This run uses the ASAP7 PDK with modified .lib files. The gates' delay, capacitance and power values were changed, so the results differ from those of the original ASAP7. The other PDK files (.lef, .gds, wire RC) are unchanged.

$ cat src/rtl/reg_file_mp.sv
// Multi-port integer register file for the decode stage: NRD combinational read
// ports, two write ports (ALU and load writeback) and a per-register load-busy scoreboard.
module reg_file_mp #(
  parameter int  XLEN   = 32,
  parameter int  NREGS  = 32,
  parameter int  NRD    = 2,
  parameter bit  BYPASS = 1'b1,
  localparam int AW     = $clog2(NREGS)
) (
  input  logic                clk,
  input  logic                rst,
  input  logic [NRD*AW-1:0]   rd_addr,
  output logic [NRD*XLEN-1:0] rd_data,
  output logic [NRD-1:0]      rd_busy,
  input  logic                we0,
  input  logic [AW-1:0]       wa0,
  input  logic [XLEN-1:0]     wd0,
  input  logic                we1,
  input  logic [AW-1:0]       wa1,
  input  logic [XLEN-1:0]     wd1,
  input  logic                iss_valid,
  input  logic [AW-1:0]       iss_rd,
  input  logic [AW-1:0]       dbg_addr,
  output logic [XLEN-1:0]     dbg_data,
  output logic [NREGS-1:0]    busy_vec
);

  logic [XLEN-1:0]            regs [NREGS];
  logic [NREGS-1:0]           busy_q;
  logic [NRD-1:0][AW-1:0]     addr_arr;
  logic [NRD-1:0][XLEN-1:0]   data_arr;
  logic [NRD-1:0]             busy_arr;

  // Register 0 is only ever touched by reset, so it stays hard-wired to zero.
  always_ff @(posedge clk or posedge rst) begin
    if (rst) begin
      // NOTE: every entry is reset because the architecture requires a zeroed file
      // after reset; this deliberately rules out mapping the array onto a RAM macro.
      for (int r = 0; r < NREGS; r++) regs[r] <= '0;
    end else begin
      for (int r = 1; r < NREGS; r++) begin
        if (we1 && wa1 == AW'(r))      regs[r] <= wd1;
        else if (we0 && wa0 == AW'(r)) regs[r] <= wd0;
      end
    end
  end

  // A freshly issued load shadows a completing load to the same register.
  always_ff @(posedge clk or posedge rst) begin
    if (rst) begin
      busy_q <= '0;
    end else begin
      for (int r = 1; r < NREGS; r++) begin
        if (iss_valid && iss_rd == AW'(r))  busy_q[r] <= 1'b1;
        else if (we1 && wa1 == AW'(r))      busy_q[r] <= 1'b0;
      end
    end
  end

  assign addr_arr = rd_addr;

  always_comb begin
    // NOTE: defaults come first so every path assigns data and busy, leaving no latch.
    for (int k = 0; k < NRD; k++) begin
      data_arr[k] = regs[addr_arr[k]];
      busy_arr[k] = busy_q[addr_arr[k]];
      if (BYPASS && addr_arr[k] != '0) begin
        if (we1 && wa1 == addr_arr[k]) begin
          data_arr[k] = wd1;
          busy_arr[k] = iss_valid && (iss_rd == addr_arr[k]);
        end else if (we0 && wa0 == addr_arr[k]) begin
          data_arr[k] = wd0;
        end else if (iss_valid && iss_rd == addr_arr[k]) begin
          busy_arr[k] = 1'b1;
        end
      end
    end
  end

  assign rd_data  = data_arr;
  assign rd_busy  = busy_arr;
  assign dbg_data = regs[dbg_addr];
  assign busy_vec = busy_q;

endmodule

$ cat config.mk
export PLATFORM = asap7
export DESIGN_NAME = reg_file_mp
export DESIGN_NICKNAME = d
export VERILOG_FILES = /design/src/rtl/reg_file_mp.sv
export SDC_FILE = /design/constraint.sdc
export NUM_CORES = 2
export LEC_CHECK = 0
export ABC_AREA = 1
export BC_NLDM_LIB_FILES = /design/modified/asap7sc7p5t_AO_RVT_FF_nldm_211120.lib /design/modified/asap7sc7p5t_INVBUF_RVT_FF_nldm_220122.lib /design/modified/asap7sc7p5t_OA_RVT_FF_nldm_211120.lib /design/modified/asap7sc7p5t_SIMPLE_RVT_FF_nldm_211120.lib /design/modified/asap7sc7p5t_SEQ_RVT_FF_nldm_220123.lib
export BUFFER_PORTS_ARGS = -buffer_cell BUFx4_ASAP7_75t_R
export CAP_MARGIN = 10
export CORE_ASPECT_RATIO = 1.1
export CORE_UTILIZATION = 35
export CORNER = BC
export CTS_CLUSTER_DIAMETER = 50
export DETAILED_ROUTE_END_ITERATION = 7
export SYNTH_ARGS = -nofsm -noshare
export SYNTH_HDL_FRONTEND = slang
export SYNTH_SLANG_ARGS = --single-unit
$ cat constraint.sdc
# times in ps, capacitances in fF
create_clock -name clk -period 3470 [get_ports clk]
set_clock_uncertainty 5 [all_clocks]
set_input_delay 347 -clock clk [delete_from_list [all_inputs] [get_ports clk]]
set_output_delay 347 -clock clk [all_outputs]
set_load 2 [all_outputs]
$ cat asap7_excerpts/config.mk
# From asap7/config.mk (excerpt)
# A value set with ?= is a default, which the design's own settings replace.
export DONT_USE_CELLS          = *x1p*_ASAP7* *xp*_ASAP7*
export DONT_USE_CELLS          += SDF* ICG*
export PLACE_DENSITY ?= 0.60
export MIN_ROUTING_LAYER       ?= M2
export MIN_CLK_ROUTING_LAYER   ?= M4
export MAX_ROUTING_LAYER       ?= M7
$ cat asap7_excerpts/tech.lef
# From asap7/lef/asap7_tech_1x_201209.lef (excerpt)
LAYER M2
  TYPE ROUTING ;
  DIRECTION HORIZONTAL ;
  WIDTH 0.018 ;
  PITCH 0.045 0.036 ;
END M2
LAYER M3
  TYPE ROUTING ;
  DIRECTION VERTICAL ;
  PITCH 0.036 ;
  WIDTH 0.018 ;
END M3
LAYER M4
  TYPE ROUTING ;
  DIRECTION HORIZONTAL ;
  PITCH 0.048 ;
  WIDTH 0.024 ;
END M4
LAYER M5
  TYPE ROUTING ;
  DIRECTION VERTICAL ;
  PITCH 0.048 ;
  WIDTH 0.024 ;
END M5
LAYER M6
  TYPE ROUTING ;
  DIRECTION HORIZONTAL ;
  PITCH 0.064 ;
  WIDTH 0.032 ;
END M6
LAYER M7
  TYPE ROUTING ;
  DIRECTION VERTICAL ;
  PITCH 0.064 ;
  WIDTH 0.032 ;
  TYPE ROUTING ;
  DIRECTION VERTICAL ;
END M7
# From asap7/lef/asap7sc7p5t_28_R_1x_220121a.lef (excerpt)
SITE asap7sc7p5t
  CLASS CORE ;
  SIZE 0.054 BY 0.270 ;
END asap7sc7p5t
$ cat asap7_excerpts/setRC.tcl
# From asap7/setRC.tcl (excerpt)
# Resistance in kohm and capacitance in fF, per um of wire. Final timing uses extracted values instead.
set_layer_rc -layer M2 -resistance 4.62311E-02 -capacitance 1.84542E-01
set_layer_rc -layer M3 -resistance 3.63251E-02 -capacitance 1.53955E-01
set_layer_rc -layer M4 -resistance 2.03083E-02 -capacitance 1.89434E-01
set_layer_rc -layer M5 -resistance 1.93005E-02 -capacitance 1.71593E-01
set_layer_rc -layer M6 -resistance 1.18619E-02 -capacitance 1.76146E-01
set_layer_rc -layer M7 -resistance 1.25311E-02 -capacitance 1.47030E-01
set_wire_rc -signal -resistance 3.23151E-02 -capacitance 1.73323E-01
set_wire_rc -clock -resistance 5.13971E-02 -capacitance 1.44549E-01
$ cat asap7_excerpts/modified/cells.lib
/* modified .lib: these are not the original PDK's values */
/* Excerpt of the modified library that the flow read. Cells: for some kinds of gate, the type with
   the most total area after synthesis. Some cells of the worst setup path after synthesis are
   included. Some of that path's arcs have their delay table, with only the index points near the
   path's slews and loads. Where several tables fit an arc's edges, the slowest sets its delay;
   tables that set no delay on this path are left out. Further tables are examples, with their first
   few index points only. All files have the units and conditions of the first. Everything else is
   left out. */
/* /design/modified/asap7sc7p5t_AO_RVT_FF_nldm_211120.lib (modified) */
library (asap7sc7p5t_AO_RVT_FF_nldm_211120) {
  delay_model : table_lookup;
  capacitive_load_unit (1,ff);
  leakage_power_unit : "1pW";
  time_unit : "1ps";
  voltage_unit : "1V";
  nom_voltage : 0.77;
  lu_table_template (delay_template_7x7_x1) {
    variable_1 : input_net_transition;
    variable_2 : total_output_net_capacitance;
  }
  power_lut_template (power_template_7x7_x1) {
    variable_1 : input_transition_time;
    variable_2 : total_output_net_capacitance;
  }
  cell (AOI21x1_ASAP7_75t_R) {
    area : 0.11664;
    leakage_power () {
      value : 53.3231;
    }
    pin (Y) {
      direction : output;
      function : "(!A1 * !B) + (!A2 * !B)";
      timing () {
        related_pin : "B";
        timing_sense : negative_unate;
        timing_type : combinational;
        when : "(A1 * !A2)";
        cell_fall (delay_template_7x7_x1) {
          index_1 ("10, 20, 40");
          index_2 ("0.72, 1.44");
          values ( \
            "4.99625, 6.25398", \
            "6.29629, 7.926", \
            "7.98321, 10.1313" \
          );
        }
      }
      internal_power () {
        related_pin : "B";
        when : "(!A1 * !A2)";
        rise_power (power_template_7x7_x1) {
          index_1 ("5, 10, 20");
          index_2 ("0.36, 0.72, 1.44");
          values ( \
            "0.302064, 0.306511, 0.311133", \
            "0.296981, 0.299448, 0.3038", \
            "0.300928, 0.301811, 0.303395" \
          );
        }
      }
    }
    pin (A1) {
      direction : input;
      capacitance : 1.10341;
    }
    pin (A2) {
      direction : input;
      capacitance : 0.969895;
    }
    pin (B) {
      direction : input;
      capacitance : 1.10504;
    }
  }
}
/* /design/modified/asap7sc7p5t_INVBUF_RVT_FF_nldm_220122.lib (modified) */
library (asap7sc7p5t_INVBUF_RVT_FF_nldm_211120) {
  lu_table_template (delay_template_7x7_x1) {
    variable_1 : input_net_transition;
    variable_2 : total_output_net_capacitance;
  }
  power_lut_template (power_template_7x7_x1) {
    variable_1 : input_transition_time;
    variable_2 : total_output_net_capacitance;
  }
  cell (BUFx2_ASAP7_75t_R) {
    area : 0.0729;
    leakage_power () {
      value : 86.9786;
    }
    pin (Y) {
      direction : output;
      function : "A";
    }
    pin (A) {
      direction : input;
      capacitance : 0.484715;
    }
  }
  cell (BUFx6f_ASAP7_75t_R) {
    area : 0.1458;
    pin (Y) {
      direction : output;
      function : "A";
      timing () {
        related_pin : "A";
        timing_sense : positive_unate;
        timing_type : combinational;
        cell_rise (delay_template_7x7_x1) {
          index_1 ("5, 10");
          index_2 ("5.76, 11.52, 23.04");
          values ( \
            "14.2949, 17.5555, 23.5442", \
            "16.0343, 19.2666, 25.2528" \
          );
        }
      }
    }
    pin (A) {
      direction : input;
      capacitance : 1.11985;
    }
  }
  cell (INVx1_ASAP7_75t_R) {
    area : 0.04374;
    leakage_power () {
      value : 15.9819;
    }
    pin (Y) {
      direction : output;
      function : "!A";
      internal_power () {
        related_pin : "A";
        rise_power (power_template_7x7_x1) {
          index_1 ("5, 10, 20");
          index_2 ("0.72, 1.44");
          values ( \
            "0.0843016, 0.0868228", \
            "0.0811679, 0.0826853", \
            "0.0822625, 0.0828554" \
          );
        }
      }
    }
    pin (A) {
      direction : input;
      capacitance : 0.560647;
    }
  }
  cell (INVx4_ASAP7_75t_R) {
    area : 0.08748;
    pin (Y) {
      direction : output;
      function : "!A";
      timing () {
        related_pin : "A";
        timing_sense : negative_unate;
        timing_type : combinational;
        cell_rise (delay_template_7x7_x1) {
          index_1 ("5, 10, 20");
          index_2 ("2.88, 5.76, 11.52, 23.04");
          values ( \
            "4.22208, 5.89035, 9.20202, 15.7279", \
            "5.41708, 7.36273, 10.6951, 17.23", \
            "7.11208, 9.65532, 13.5791, 20.1727" \
          );
        }
      }
    }
    pin (A) {
      direction : input;
      capacitance : 2.12651;
    }
  }
}
/* /design/modified/asap7sc7p5t_OA_RVT_FF_nldm_211120.lib (modified) */
library (asap7sc7p5t_OA_RVT_FF_nldm_211120) {
  lu_table_template (delay_template_7x7_x1) {
    variable_1 : input_net_transition;
    variable_2 : total_output_net_capacitance;
  }
  cell (OAI21x1_ASAP7_75t_R) {
    area : 0.11664;
    leakage_power () {
      value : 44.8716;
    }
    pin (Y) {
      direction : output;
      function : "(!A1 * !A2) + (!B)";
      timing () {
        related_pin : "A1";
        timing_sense : negative_unate;
        timing_type : combinational;
        cell_rise (delay_template_7x7_x1) {
          index_1 ("5, 10, 20");
          index_2 ("0.72, 1.44, 2.88");
          values ( \
            "7.47162, 9.34924, 12.9821", \
            "8.94693, 10.7951, 14.439", \
            "11.4091, 13.695, 17.5983" \
          );
        }
      }
    }
    pin (A1) {
      direction : input;
      capacitance : 1.01615;
    }
    pin (A2) {
      direction : input;
      capacitance : 0.884714;
    }
    pin (B) {
      direction : input;
      capacitance : 1.13069;
    }
  }
}
/* /design/modified/asap7sc7p5t_SIMPLE_RVT_FF_nldm_211120.lib (modified) */
library (asap7sc7p5t_SIMPLE_RVT_FF_nldm_250407) {
  lu_table_template (delay_template_7x7) {
    variable_1 : input_net_transition;
    variable_2 : total_output_net_capacitance;
  }
  cell (AND2x2_ASAP7_75t_R) {
    area : 0.08748;
    cell_leakage_power : 56.6615;
    leakage_power () {
      value : 56.6615;
    }
    pin (Y) {
      direction : output;
      function : "(A * B)";
    }
    pin (A) {
      direction : input;
      capacitance : 0.469387;
    }
    pin (B) {
      direction : input;
      capacitance : 0.478919;
    }
  }
  cell (AND3x2_ASAP7_75t_R) {
    area : 0.10206;
    pin (Y) {
      direction : output;
      function : "(A * B * C)";
      timing () {
        related_pin : "B";
        timing_sense : positive_unate;
        timing_type : combinational;
        cell_rise (delay_template_7x7) {
          index_1 ("5, 10");
          index_2 ("2.88, 5.76, 11.52");
          values ( \
            "16.6281, 20.0783, 26.0581", \
            "17.3173, 20.7652, 26.7512" \
          );
        }
      }
    }
    pin (A) {
      direction : input;
      capacitance : 0.542925;
    }
    pin (B) {
      direction : input;
      capacitance : 0.508238;
    }
    pin (C) {
      direction : input;
      capacitance : 0.53578;
    }
  }
  cell (NAND2x1_ASAP7_75t_R) {
    area : 0.08748;
    cell_leakage_power : 58.4182;
    leakage_power () {
      value : 58.4182;
    }
    pin (Y) {
      direction : output;
      function : "(!A) + (!B)";
      timing () {
        related_pin : "A";
        timing_sense : negative_unate;
        timing_type : combinational;
        cell_rise (delay_template_7x7) {
          index_1 ("5, 10");
          index_2 ("0.72, 1.44, 2.88");
          values ( \
            "7.91004, 9.95234, 13.9223", \
            "9.58186, 11.6364, 15.6333" \
          );
        }
      }
    }
    pin (A) {
      direction : input;
      capacitance : 0.992662;
    }
    pin (B) {
      direction : input;
      capacitance : 0.994106;
    }
  }
  cell (NOR2x1_ASAP7_75t_R) {
    area : 0.08748;
    cell_leakage_power : 28.8999;
    leakage_power () {
      value : 28.8999;
    }
    pin (Y) {
      direction : output;
      function : "(!A * !B)";
    }
    pin (A) {
      direction : input;
      capacitance : 0.969602;
    }
    pin (B) {
      direction : input;
      capacitance : 0.982729;
    }
  }
  cell (NOR2x2_ASAP7_75t_R) {
    area : 0.1458;
    pin (Y) {
      direction : output;
      function : "(!A * !B)";
      timing () {
        related_pin : "A";
        timing_sense : negative_unate;
        timing_type : combinational;
        cell_fall (delay_template_7x7) {
          index_1 ("10, 20");
          index_2 ("1.44, 2.88, 5.76");
          values ( \
            "6.16606, 7.49308, 10.0354", \
            "7.82239, 9.5046, 12.3282" \
          );
        }
      }
    }
    pin (A) {
      direction : input;
      capacitance : 1.8764;
    }
    pin (B) {
      direction : input;
      capacitance : 1.98166;
    }
  }
  cell (TIEHIx1_ASAP7_75t_R) {
    area : 0.04374;
    cell_leakage_power : 0.700525;
    leakage_power () {
      value : 0.700525;
    }
    pin (H) {
      direction : output;
      function : "1";
    }
  }
  cell (XNOR2x2_ASAP7_75t_R) {
    area : 0.16038;
    cell_leakage_power : 115.774;
    leakage_power () {
      value : 115.774;
    }
    pin (Y) {
      direction : output;
      function : "(A * B) + (!A * !B)";
      timing () {
        related_pin : "A";
        timing_sense : non_unate;
        timing_type : combinational;
        cell_rise (delay_template_7x7) {
          index_1 ("5, 10, 20");
          index_2 ("1.44, 2.88");
          values ( \
            "15.3441, 17.022", \
            "16.1991, 17.881", \
            "17.6955, 19.3753" \
          );
        }
      }
    }
    pin (A) {
      direction : input;
      capacitance : 0.735923;
    }
    pin (B) {
      direction : input;
      capacitance : 0.689751;
    }
  }
}
/* /design/modified/asap7sc7p5t_SEQ_RVT_FF_nldm_220123.lib (modified) */
library (asap7sc7p5t_SEQ_RVT_FF_nldm_220123) {
  lu_table_template (delay_template_7x7) {
    variable_1 : input_net_transition;
    variable_2 : total_output_net_capacitance;
  }
  power_lut_template (passive_power_template_7x1) {
    variable_1 : input_transition_time;
  }
  cell (DFFASRHQNx1_ASAP7_75t_R) {
    area : 0.37908;
    leakage_power () {
      value : 158.257;
    }
    pin (QN) {
      direction : output;
      function : "IQN";
      timing () {
        related_pin : "CLK";
        timing_sense : non_unate;
        timing_type : rising_edge;
        cell_rise (delay_template_7x7) {
          index_1 ("5, 10");
          index_2 ("0.72, 1.44, 2.88");
          values ( \
            "31.0329, 33.9997, 38.8965", \
            "32.3056, 35.2808, 40.1801" \
          );
        }
      }
    }
    pin (CLK) {
      direction : input;
      capacitance : 0.387427;
      internal_power () {
        when : "(!D * !RESETN * !SETN * !QN)";
        rise_power (passive_power_template_7x1) {
          index_1 ("5, 10");
          values ( \
            "0.190665, 0.187906" \
          );
        }
      }
    }
    pin (D) {
      direction : input;
      capacitance : 0.48004;
    }
    pin (RESETN) {
      direction : input;
      capacitance : 0.61824;
    }
    pin (SETN) {
      direction : input;
      capacitance : 0.896634;
    }
    ff (IQN,IQNN) {
      clear : "!SETN";
      clocked_on : "CLK";
      next_state : "!D";
      preset : "!RESETN";
    }
  }
}
Results with the modified .lib:
# ---- Use of the excerpt's cells after synthesis
# cell count total_area_um2
set synth_cell_usage {}
lappend synth_cell_usage {DFFASRHQNx1 1023 387.799}
lappend synth_cell_usage {AOI21x1 1457 169.944}
lappend synth_cell_usage {INVx1 2369 103.620}
lappend synth_cell_usage {OAI21x1 826 96.345}
lappend synth_cell_usage {BUFx2 1022 74.504}
lappend synth_cell_usage {NOR2x1 774 67.710}
lappend synth_cell_usage {AND2x2 662 57.912}
lappend synth_cell_usage {NAND2x1 279 24.407}
lappend synth_cell_usage {XNOR2x2 22 3.528}
lappend synth_cell_usage {BUFx6f 16 2.333}
lappend synth_cell_usage {NOR2x2 5 0.729}
lappend synth_cell_usage {AND3x2 2 0.204}
lappend synth_cell_usage {INVx4 1 0.087}
lappend synth_cell_usage {TIEHIx1 1 0.044}
lappend synth_cell_usage {{types not in the excerpt (24)} 4288 459.766}
lappend synth_cell_usage {{all cells} 12747 1448.931}

# ---- Slew, load and delay along the worst setup path after synthesis
# No wires, ideal clock.
dict set report synth_path_start {
  path_kind {in2out}
  input_arrival_ps 347.0
}
# cell arc edge_in_out in_slew_ps load_cap_fF cell_delay_ps
set synth_path_arcs {}
lappend synth_path_arcs {BUFx3 {A -> Y} {fall -> fall} 0.0 4.76 15.5}
lappend synth_path_arcs {XNOR2x2 {A -> Y} {fall -> rise} 12.4 0.51 15.5}
lappend synth_path_arcs {AND3x2 {B -> Y} {rise -> rise} 4.6 3.66 17.5}
lappend synth_path_arcs {AND2x2 {A -> Y} {rise -> rise} 12.1 2.06 12.1}
lappend synth_path_arcs {BUFx6f {A -> Y} {rise -> rise} 7.3 6.81 15.7}
lappend synth_path_arcs {NOR2x2 {A -> Y} {rise -> fall} 11.3 2.12 7.0}
lappend synth_path_arcs {INVx4 {A -> Y} {fall -> rise} 7.8 7.70 7.8}
lappend synth_path_arcs {BUFx12f {A -> Y} {rise -> rise} 11.5 11.05 17.1}
lappend synth_path_arcs {AOI21x1 {B -> Y} {rise -> fall} 11.3 1.10 5.9}
lappend synth_path_arcs {AOI21x1 {A1 -> Y} {fall -> rise} 8.8 0.98 6.6}
lappend synth_path_arcs {NOR2x1 {B -> Y} {rise -> fall} 9.7 2.00 7.6}
dict set report synth_capture {
  arrival_ps 475.2
  required_time_ps 3118.0
  path_slack_ps 2642.8
}

Results with the modified .lib:
==> reports/results.ini <==
[status]
outcome = complete, but fails checks
violations = slew limit

[timing]
hold_viol = 0
setup_tns_ps = 0
fin_crit_sh = 0.383
relSlewSlack = -0.187
rsz0062_at_grt = no
tightest_slew_ps = 380
setup_slack_ps = 2141
layout_min_cycle_time_ps = 1329
drv_slew = 139
fmax_ghz = 0.753
setup_viol = 0

[route]
vias_per_cell = 9.93
detail_route.first_pass.iterations = 6
first_iter_violations = 3646
route.detailed.drc = 0
vias = 137000
totalWireLength_um = 67900
avgRoutedWirePerCell_um = 4.92
antenna_left = 0

[power_and_ir_drop]
p_switching_w = 0.000679
p_leak_nw = 512
irDropWorstVdd_v = 0.000530
power_frac_comb = 0.414
p_int_w = 0.000799
p_seq_frac = 0.305
power_density_nw_per_um2 = 984
p_sw_frac = 0.459
p_clk_frac = 0.281

[worst_setup_path]
cp_num_buf_inv = 7
rrSetupSlack_ps = 3380
max_stage_delay_ps = 83
crit_arrival_ps = 977
slowest_stage = BUFx3
path_max_fanout = 56
path_common_cell = BUFx3
crit_required_ps = 3118
path_cells = BUFx12 -> BUFx3 -> BUFx6f -> BUFx16f -> BUFx3 -> BUFx3 -> NOR2x1 -> OAI21x1 -> AOI21x1 -> NOR3x1 -> OAI21x1 -> AOI21x1 -> NOR2x1 -> BUFx4
crit_family = buffers and inverters
crit_path_end_kind = output pin
ff2ff_path_depth = 2
crit_path_start_kind = input port
worst-path-stages = 14
worst-setup-path-type = input port to output pin

[clock_tree]
clk_path_buf_depth = 3
cts_setup_buffers = 0
postCtsHoldBufs = 0
cts_resized = 0
insertion_delay_ps = 98
clk_pin_slew_worst_paths_ps = 14
cts_tree = built
cts_max_level = 3
cts_buffers = 70
cts.sinks = 1023
cts_root_buf = BUFx16f

[floorplanning]
core_um2 = 4120
initial_core_util = 0.352
design.portCount = 229
dieArea_um2 = 4400
rows = 249
die_x_um = 63.3
dieHeight_um = 69.5

[layout]
synthToLayoutAreaGrowth_pct = 3.69
drive_gt1_frac = 0.110
fin_nets = 13100
final_common_cell = INVx1
layout_common_cells = INVx1, AO21x1, AOI21x1
diodes = 0
fillerInstances = 21000
regArea_um2 = 388
multi_input_area_um2 = 854

[grt]
gr-max-usage-layer = M2
use_m4 = 0.113
grt_use_m2 = 0.352
grt_pass1_wl_um = 88000
groute.layer.m3.usage = 0.345
grt_pass1_vias = 108000
track_usage = 0.177
grt_max_degree = 108
grt-ovfl-total = 0

[synthesis]
synth_area_per_cell_um2 = 0.114
yosysWarningCount = 1
syn_inst = 12700
netlist_area_um2 = 1450
ys_ff_latch = 1023
yosysUniqueCellTypes = 38
async_flop_share = 1.00
ys_seq_area_frac = 0.268
ys.flop_type = DFFASRHQNx1

[worst_hold_path]
hold_path_class = flop to flop
whs_path_depth = 1

[placed_design]
io_buffers = 227
post-dp-hpwl_um = 38200
post-place-ws_ps = 2258
gp_congestion = 0.622

[job]
maxCapViolCount = 0

## power groups by stage
| stage | logic [W] | registers [W] | clock network, W |
|---|---|---|---|
| after floorplan | 0.000485 | 0.000440 | 0 |
| after global placement | 0.000589 | 0.000451 | 0 |
| after detailed placement | 0.000594 | 0.000450 | 0 |
| after CTS | 0.000595 | 0.000446 | 0.000408 |
| after global routing | 0.000633 | 0.000456 | 0.000423 |
| final | 0.000612 | 0.000450 | 0.000416 |
## final timing paths
path | start | end
worst min register to register | regs[391] | regs[391]
worst max register to register | regs[499] | regs[499]
worst max-delay path | rd_addr[0] | rd_data[22]
max in group asynchronous | rst | busy_vec[6]
worst min-delay path | regs[391] | regs[391]
min in group asynchronous | rst | regs[277]
## sequential cells by signal, indices dropped and copies added (netlist names)
| name | flops |
|---|---|
| busy_vec | 31 |
| regs | 992 |
## per-layer routing
| metal | wire (um) | up-vias |
|---|---|---|
| M1 | - | 41900 |
| M2 | 18200 | 75500 |
| M3 | 30700 | 16800 |
| M4 | 14800 | 2597 |
| M5 | 4030 | 200 |
| M6 | 203 | 19 |
| M7 | 42 | - |
## cells by family (layout without fill, tap and decap cells)
family,count (synthesis),after routing,synth area share
other,2,1024,0.0000604
xor gates and xnor gates,26,26,0.00290
DFF,1023,1023,0.268
buffers and inverters,3711,2988,0.143
and+or+nand+nor,2469,2469,0.154
AOI/OAI and AO/OA,5516,5516,0.433
## synthesized netlist by cell type (2+ instances only)
cell / instances / area, um2
AND2x2: 662 / 57.9
AND2x4: 2 / 0.292
AND3x1: 625 / 54.7
AND3x2: 2 / 0.204
AND4x1: 10 / 1.02
AND5x1: 45 / 5.25
AO21x1: 1893 / 166
AO221x1: 202 / 29.5
AO22x1: 294 / 38.6
AO22x2: 2 / 0.292
AOI211x1: 256 / 44.8
AOI21x1: 1457 / 170
AOI22x1: 476 / 69.4
BUFx12f: 2 / 0.525
BUFx2: 1022 / 74.5
BUFx3: 214 / 18.7
BUFx4: 26 / 2.65
BUFx4f: 19 / 2.22
BUFx5: 5 / 0.583
BUFx6f: 16 / 2.33
DFFASRHQNx1: 1023 / 388
INVx1: 2369 / 104
INVx2: 36 / 2.10
NAND2x1: 279 / 24.4
NOR2x1: 774 / 67.7
NOR2x2: 5 / 0.729
NOR3x1: 64 / 10.3
OA21x2: 83 / 8.47
OA22x2: 27 / 3.94
OAI21x1: 826 / 96.3
XNOR2x1: 2 / 0.350
XNOR2x2: 22 / 3.53
XOR2x2: 2 / 0.321
## layout make-up
type,instances,area share
repair buffers,456,0.0316
well taps,749,0.0145
inverters,2407,0.0708
clock inverters,14,0.00136
tie cells,1024,0.0298
multi-input cells,8011,0.568
clock buffers,111,0.0255
flip-flops and latches,1023,0.258
## stage by stage
step                      hold slack (ps)  total power [W]   util  std cells  instance area, um2
final                                29.0          0.00148  0.365      13800                1500
after global routing                 30.5          0.00151  0.365      13800                1500
after CTS                            29.0          0.00145  0.364      13800                1500
after detailed placement             28.7          0.00104  0.355      13700                1460
after global placement               28.2          0.00104  0.354      13700                1460
after floorplan                      26.6         0.000925      -      13800                1490
Note: power is estimated with default switching activity, not from simulation.
